==> src/rtl/mem_port_arbiter_pkg.sv <==
// Shared types and defaults for the fetch/data SRAM port arbiter.
//   arb_owner_e            : which requester owns the read response of the current cycle
//   DEFAULT_MAX_DATA_BURST : default number of back-to-back data grants allowed while fetch waits
package mem_port_arbiter_pkg;

    typedef enum logic [1:0] {
        OWNER_NONE  = 2'd0,
        OWNER_FETCH = 2'd1,
        OWNER_DATA  = 2'd2
    } arb_owner_e;

    localparam int unsigned DEFAULT_MAX_DATA_BURST = 4;

endpackage

==> src/rtl/mem_port_arbiter_if.sv <==
// Single-port SRAM bus with 1-cycle read latency.
//   master : enable, write_enable, address, write_data, byte_enable out; read_data in
//   slave  : the SRAM side of the same bus
interface MemoryInterfaceSinglePort
    import mem_port_arbiter_pkg::*;
#(
    parameter int unsigned ADDR_WIDTH = 32,
    parameter int unsigned DATA_WIDTH = 32
);
    localparam int unsigned BE_WIDTH = DATA_WIDTH / 8;

    logic                  enable;
    logic                  write_enable;
    logic [ADDR_WIDTH-1:0] address;
    logic [DATA_WIDTH-1:0] write_data;
    logic [BE_WIDTH-1:0]   byte_enable;
    logic [DATA_WIDTH-1:0] read_data;

    modport master (
        output enable, write_enable, address, write_data, byte_enable,
        input  read_data
    );

    modport slave (
        input  enable, write_enable, address, write_data, byte_enable,
        output read_data
    );

endinterface

==> src/rtl/mem_port_arbiter_fairness.sv <==
// Counts consecutive data grants taken while fetch is waiting; saturates at MAX_COUNT.
// Only built when ARB_FAIRNESS_EN is defined.
//   clk, rst  : clock, synchronous active-high reset
//   inc       : a data grant was given while fetch was requesting
//   clr       : fetch was granted or is not requesting
//   saturated : count has reached MAX_COUNT, fetch must win the next contended cycle
`ifdef ARB_FAIRNESS_EN
module arb_fairness_counter
    import mem_port_arbiter_pkg::*;
#(
    parameter int unsigned MAX_COUNT = DEFAULT_MAX_DATA_BURST
) (
    input  logic clk,
    input  logic rst,
    input  logic inc,
    input  logic clr,
    output logic saturated
);
    localparam int unsigned CNT_W = $clog2(MAX_COUNT + 1);

    logic [CNT_W-1:0] count_q;

    // Burst counter; clear wins over increment, holds once saturated.
    always_ff @(posedge clk) begin
        if (rst) begin
            count_q <= '0;
        end else if (clr) begin
            count_q <= '0;
        end else if (inc && !saturated) begin
            count_q <= count_q + CNT_W'(1);
        end
    end

    assign saturated = (count_q == CNT_W'(MAX_COUNT));

endmodule
`endif

==> src/rtl/mem_port_arbiter.sv <==
// Arbitrates a fetch port and a data port onto one single-port SRAM.
// Data has priority; grants are combinational in the request cycle and the
// read response is routed one cycle later by a registered owner tag.
// Optional macro ARB_FAIRNESS_EN: after MAX_DATA_BURST data grants taken while
// fetch waits, fetch wins the next contended cycle.
//   clk, rst                          : clock, synchronous active-high reset
//   f_req/f_addr/f_gnt                : fetch read request, address, grant
//   f_rvalid/f_rdata                  : fetch read response
//   d_req/d_we/d_addr/d_wdata/d_be    : data request, write flag, address, data, byte enables
//   d_gnt/d_rvalid/d_rdata            : data grant and read response
//   sram                              : shared SRAM bus (master side)
module mem_port_arbiter
    import mem_port_arbiter_pkg::*;
#(
    parameter int unsigned ADDR_WIDTH     = 32,
    parameter int unsigned DATA_WIDTH     = 32,
    parameter int unsigned MAX_DATA_BURST = DEFAULT_MAX_DATA_BURST
) (
    input  logic                    clk,
    input  logic                    rst,

    input  logic                    f_req,
    input  logic [ADDR_WIDTH-1:0]   f_addr,
    output logic                    f_gnt,
    output logic                    f_rvalid,
    output logic [DATA_WIDTH-1:0]   f_rdata,

    input  logic                    d_req,
    input  logic                    d_we,
    input  logic [ADDR_WIDTH-1:0]   d_addr,
    input  logic [DATA_WIDTH-1:0]   d_wdata,
    input  logic [DATA_WIDTH/8-1:0] d_be,
    output logic                    d_gnt,
    output logic                    d_rvalid,
    output logic [DATA_WIDTH-1:0]   d_rdata,

    MemoryInterfaceSinglePort.master sram
);
    localparam int unsigned BE_WIDTH = DATA_WIDTH / 8;

    if (MAX_DATA_BURST == 0) begin : g_bad_cfg
        $error("MAX_DATA_BURST must be at least 1");
    end

    arb_owner_e owner_q;
    arb_owner_e owner_d;
    logic       saturated;
    logic       fetch_wins;

`ifdef ARB_FAIRNESS_EN
    arb_fairness_counter #(
        .MAX_COUNT (MAX_DATA_BURST)
    ) u_fairness (
        .clk       (clk),
        .rst       (rst),
        .inc       (d_gnt && f_req),
        .clr       (f_gnt || !f_req),
        .saturated (saturated)
    );
`else
    assign saturated = 1'b0;
`endif

    // Grant selection and SRAM drive; idle bus parks at zero with all byte enables set.
    always_comb begin
        f_gnt             = 1'b0;
        d_gnt             = 1'b0;
        owner_d           = OWNER_NONE;
        sram.enable       = 1'b0;
        sram.write_enable = 1'b0;
        sram.address      = '0;
        sram.write_data   = '0;
        sram.byte_enable  = {BE_WIDTH{1'b1}};

        fetch_wins = f_req && (!d_req || saturated);

        if (!rst) begin
            if (fetch_wins) begin
                f_gnt        = 1'b1;
                owner_d      = OWNER_FETCH;
                sram.enable  = 1'b1;
                sram.address = f_addr;
            end else if (d_req) begin
                d_gnt             = 1'b1;
                owner_d           = d_we ? OWNER_NONE : OWNER_DATA;
                sram.enable       = 1'b1;
                sram.write_enable = d_we;
                sram.address      = d_addr;
                sram.write_data   = d_wdata;
                sram.byte_enable  = d_be;
            end
        end
    end

    // Owner of the read data arriving next cycle.
    always_ff @(posedge clk) begin
        if (rst) begin
            owner_q <= OWNER_NONE;
        end else begin
            owner_q <= owner_d;
        end
    end

    // Gated by rst so a response in flight when reset asserts is dropped.
    assign f_rvalid = !rst && (owner_q == OWNER_FETCH);
    assign d_rvalid = !rst && (owner_q == OWNER_DATA);

    assign f_rdata = sram.read_data;
    assign d_rdata = sram.read_data;

endmodule

==> src/flat_wrapper.sv <==
// flat-port wrapper written by rule: the top's interface ports become plain ports
module mem_port_arbiter_flat import mem_port_arbiter_pkg::*;
#(
    parameter int unsigned ADDR_WIDTH     = 32,
    parameter int unsigned DATA_WIDTH     = 32,
    parameter int unsigned MAX_DATA_BURST = DEFAULT_MAX_DATA_BURST
)
  (clk, rst, f_req, f_addr, f_gnt, f_rvalid, f_rdata, d_req, d_we, d_addr, d_wdata, d_be, d_gnt, d_rvalid, d_rdata, sram_enable, sram_write_enable, sram_address, sram_write_data, sram_byte_enable, sram_read_data);
  MemoryInterfaceSinglePort #(.ADDR_WIDTH(ADDR_WIDTH), .DATA_WIDTH(DATA_WIDTH)) sram_i ();
  input  logic clk;
  input  logic rst;
  input  logic f_req;
  input  logic [ADDR_WIDTH-1:0] f_addr;
  output logic f_gnt;
  output logic f_rvalid;
  output logic [DATA_WIDTH-1:0] f_rdata;
  input  logic d_req;
  input  logic d_we;
  input  logic [ADDR_WIDTH-1:0] d_addr;
  input  logic [DATA_WIDTH-1:0] d_wdata;
  input  logic [DATA_WIDTH/8-1:0] d_be;
  output logic d_gnt;
  output logic d_rvalid;
  output logic [DATA_WIDTH-1:0] d_rdata;
  output wire logic [$bits(sram_i.enable)-1:0] sram_enable;
  output wire logic [$bits(sram_i.write_enable)-1:0] sram_write_enable;
  output wire logic [$bits(sram_i.address)-1:0] sram_address;
  output wire logic [$bits(sram_i.write_data)-1:0] sram_write_data;
  output wire logic [$bits(sram_i.byte_enable)-1:0] sram_byte_enable;
  input wire logic [$bits(sram_i.read_data)-1:0] sram_read_data;
  assign sram_enable = sram_i.enable;
  assign sram_write_enable = sram_i.write_enable;
  assign sram_address = sram_i.address;
  assign sram_write_data = sram_i.write_data;
  assign sram_byte_enable = sram_i.byte_enable;
  assign sram_i.read_data = sram_read_data;
  mem_port_arbiter #(.ADDR_WIDTH(ADDR_WIDTH), .DATA_WIDTH(DATA_WIDTH), .MAX_DATA_BURST(MAX_DATA_BURST)) u_core (.clk(clk), .rst(rst), .f_req(f_req), .f_addr(f_addr), .f_gnt(f_gnt), .f_rvalid(f_rvalid), .f_rdata(f_rdata), .d_req(d_req), .d_we(d_we), .d_addr(d_addr), .d_wdata(d_wdata), .d_be(d_be), .d_gnt(d_gnt), .d_rvalid(d_rvalid), .d_rdata(d_rdata), .sram(sram_i));
endmodule
==> config.mk <==
export PLATFORM = asap7
export DESIGN_NAME = mem_port_arbiter_flat
export DESIGN_NICKNAME = d
export VERILOG_FILES = /design/src/rtl/mem_port_arbiter_pkg.sv /design/src/rtl/mem_port_arbiter_if.sv /design/src/rtl/mem_port_arbiter_fairness.sv /design/src/rtl/mem_port_arbiter.sv /design/src/flat_wrapper.sv
export SDC_FILE = /design/constraint.sdc
export NUM_CORES = 1
export LEC_CHECK = 0
export ABC_AREA = 1
export BUFFER_PORTS_ARGS = -buffer_cell BUFx2_ASAP7_75t_R
export CAP_MARGIN = 15
export CORE_AREA = 3 3 9.1 15.2
export CORNER = TC
export DETAILED_ROUTE_END_ITERATION = 10
export DIE_AREA = 0 0 12.1 18.2
export GPL_TIMING_DRIVEN = 0
export PLACE_DENSITY = 0.82
export SYNTH_ARGS = -nofsm -noshare
export SYNTH_HDL_FRONTEND = slang
export SYNTH_SLANG_ARGS = --single-unit
==> constraint.sdc <==
# times in ps, capacitances in fF
create_clock -name clk -period 160 [get_ports clk]
set_clock_uncertainty 10 [all_clocks]
set_input_delay 16 -clock clk [delete_from_list [all_inputs] [get_ports clk]]
set_output_delay 16 -clock clk [all_outputs]
set_load 1 [all_outputs]
==> impl_metrics.yaml <==
timing:
  finalHoldViolCount: 0
  fin_ws_ps: -16.0
  worst_pin_slew_ps: 61.2
  period_minus_slack_ps: 176
  fmaxAchievable_ghz: 5.68
  report.final.slew_viol_count: 0
  setup_viol: 30
  period_share_pct: 110
  holdWs_ps: 3.06
  max-slew-margin-rel_pct: 80.9
  rsz0062_at_grt: "yes"
worst_hold_path:
  holdCritPathClass: "in -> reg"
  hold_depth: 4
  holdCritStartpoint: "d_we"
status:
  failed_checks: "setup timing"
  status: "finished with violations"
synth:
  synth_nets: 366
  synth_top_cells_by_count: "BUFx2, INVx1, AND3x1"
  syn_inst: 229
  synth_ff_type: "DFFHQNx1"
  synthTopCellsByArea: "NAND3x1, BUFx2, OAI21x1"
  yosys.area.top_type: "NAND3x1"
  synth_most_common_cell: "BUFx2"
  syn-mean-instance-area_um2: 0.0948
  yosysTopAreaCellShare_pct: 23.6
  ys_warn_count: 1
  seq_area_frac_synth_pct: 2.69
  async_flop_share_pct: 0
  syn_area_um2: 21.7
  ys_seq_elements: 2
  ys_types: 15
setup_path:
  endpoint_kind: "output port"
  cp-startpoint: "u_core.owner_q[1]$_SDFF_PP0_"
  crit_fanout: 2
  endpoint: "d_rvalid"
  worstSetupStartpointType: "register"
  worst_ep_required_time_ps: 134
  cp.arrival_ps: 150
  path_class: "reg -> out"
clocking:
  htreeDepth: 1
  cts_tree: "done"
  cts_sinks: 2
  clockBufferDepth: 2
  numCtsBuffers: 3
  cts_root_buf: "BUFx4"
  cts.reportedPaths.clkPinSlew_ps: 9
layout:
  antennaDiodeCount: 0
  fin_area_um2: 45.2
  syn2layout_area_growth_pct: 108
  layout-drive-gt1-share_pct: 70.4
  final_util_pct: 62.9
  top_regs: "u_core.owner_q x2"
  largest_reg_flops: 2
  fin_nets: 626
  largest_register: "u_core.owner_q"
floorplan:
  die-area_um2: 220
  initial_core_util_pct: 30.2
  die_w_um: 12.1
  rows: 44
  io_pins: 275
  fp.dieH_um: 18.2
  core_um2: 71.9
place:
  portBuffers: 242
  hpwl_um: 1470
  gp_congestion: 0.579
  place_area_um2: 41.9
detailed_routing:
  ant_nets: 0
  drtIter0Drc: 36
  drc_errors: 0
  via_count: 3025
  drt_wl_total_um: 1560
  first_pass_iters: 3
  wl_per_cell_um: 2.71
  via_per_inst: 5.26
power_and_ir_drop:
  ir_drop_uv: 1460
  powerDensity_nw_per_um2: 6760
  total_power_uw: 306
  cellLeakagePower_uw: 0.0436
run:
  cap_violations: 0
grt:
  grt_max_degree: 11
  grt_first_pass_wirelength_um: 2140
  grt.overflow.total: 0
  grt_pass1_vias: 3181
  track_usage_pct: 8.16
cell type report:
cell class,instances,area (um^2)
buffer,81,7.09
clock buffer,3,0.306
fill,416,26.6
inverter,39,1.90
multi-input combinational,107,12.8
sequential,2,0.583
tap,88,2.57
timing repair buffer,255,19.9
per-layer routing:
layer	wire length, um	track usage [%]	part of all wire, %
M7	0	0	0
M6	0	0	0
M5	243	6.35	16
M4	443	12.2	28
M3	525	12.8	34
M2	343	10.3	22
worst max-delay path: stages (launching register included):
cell	delay, ps
DFFHQNx1	52
INVx1	13
AND3x1	24
BUFx3	18
timing repair:
| action | CTS | global route |
|---|---|---|
| setup buffers | 9 | 0 |
| pin swaps | 29 | 6 |
| resized for setup | 68 | 6 |
| endpoints found under the hold margin | 1 | 0 |
| hold buffers | 1 | 0 |
| setup endpoints to repair | 69 | 35 |
| cloned | 3 | 0 |
where the power goes:
| group | total (uW) | internal (uW) | switching [uW] | leakage, uW |
|---|---|---|---|---|
| logic | 249 | 145 | 104 | 0.0428 |
| registers | 15.9 | 15.5 | 0.315 | 0.000448 |
| clock network | 40.6 | 33.1 | 7.53 | 0.000358 |
| total | 306 | 194 | 112 | 0.0436 |
cell families (layout without fill, tap and decap cells):
group                  after synthesis  in the layout  share of synthesized area [%]
buffers and inverters              120            378                           38.2
AND/OR/NAND/NOR                     74             74                           41.5
AO/OA/AOI/OAI                       33             33                           17.6
flip-flops                           2              2                           2.69
layout by cell type (no fill, tap or decap), types with 2 or more instances in the layout:
cell,count
OR3x1,4
INVx1,36
AND3x1,36
BUFx12f,6
BUFx4,3
BUFx3,46
BUFx6f,10
BUFx2,274
DFFHQNx1,2
NAND3x1,32
OAI21x1,32
worst min-delay path by stage:
stage / endpoint / slack [ps]
final: u_core.owner_q[1]$_SDFF_PP0_ / 3
after global routing: u_core.owner_q[1]$_SDFF_PP0_ / 5
after CTS: u_core.owner_q[1]$_SDFF_PP0_ / 2
after detailed placement: u_core.owner_q[1]$_SDFF_PP0_ / 32
after global placement: u_core.owner_q[1]$_SDFF_PP0_ / 32
after floorplan: u_core.owner_q[1]$_SDFF_PP0_ / 13
per-stage QoR:
step	std cells	setup slack [ps]	setup TNS, ps
after floorplan	229	27.9	0
after global placement	559	-33.1	-1454
after detailed placement	559	-34.8	-1483
after global routing	575	-21.7	-285
final	575	-16.0	-68.5
after CTS	575	-16.5	-138
(Power assumes the default switching activity.)
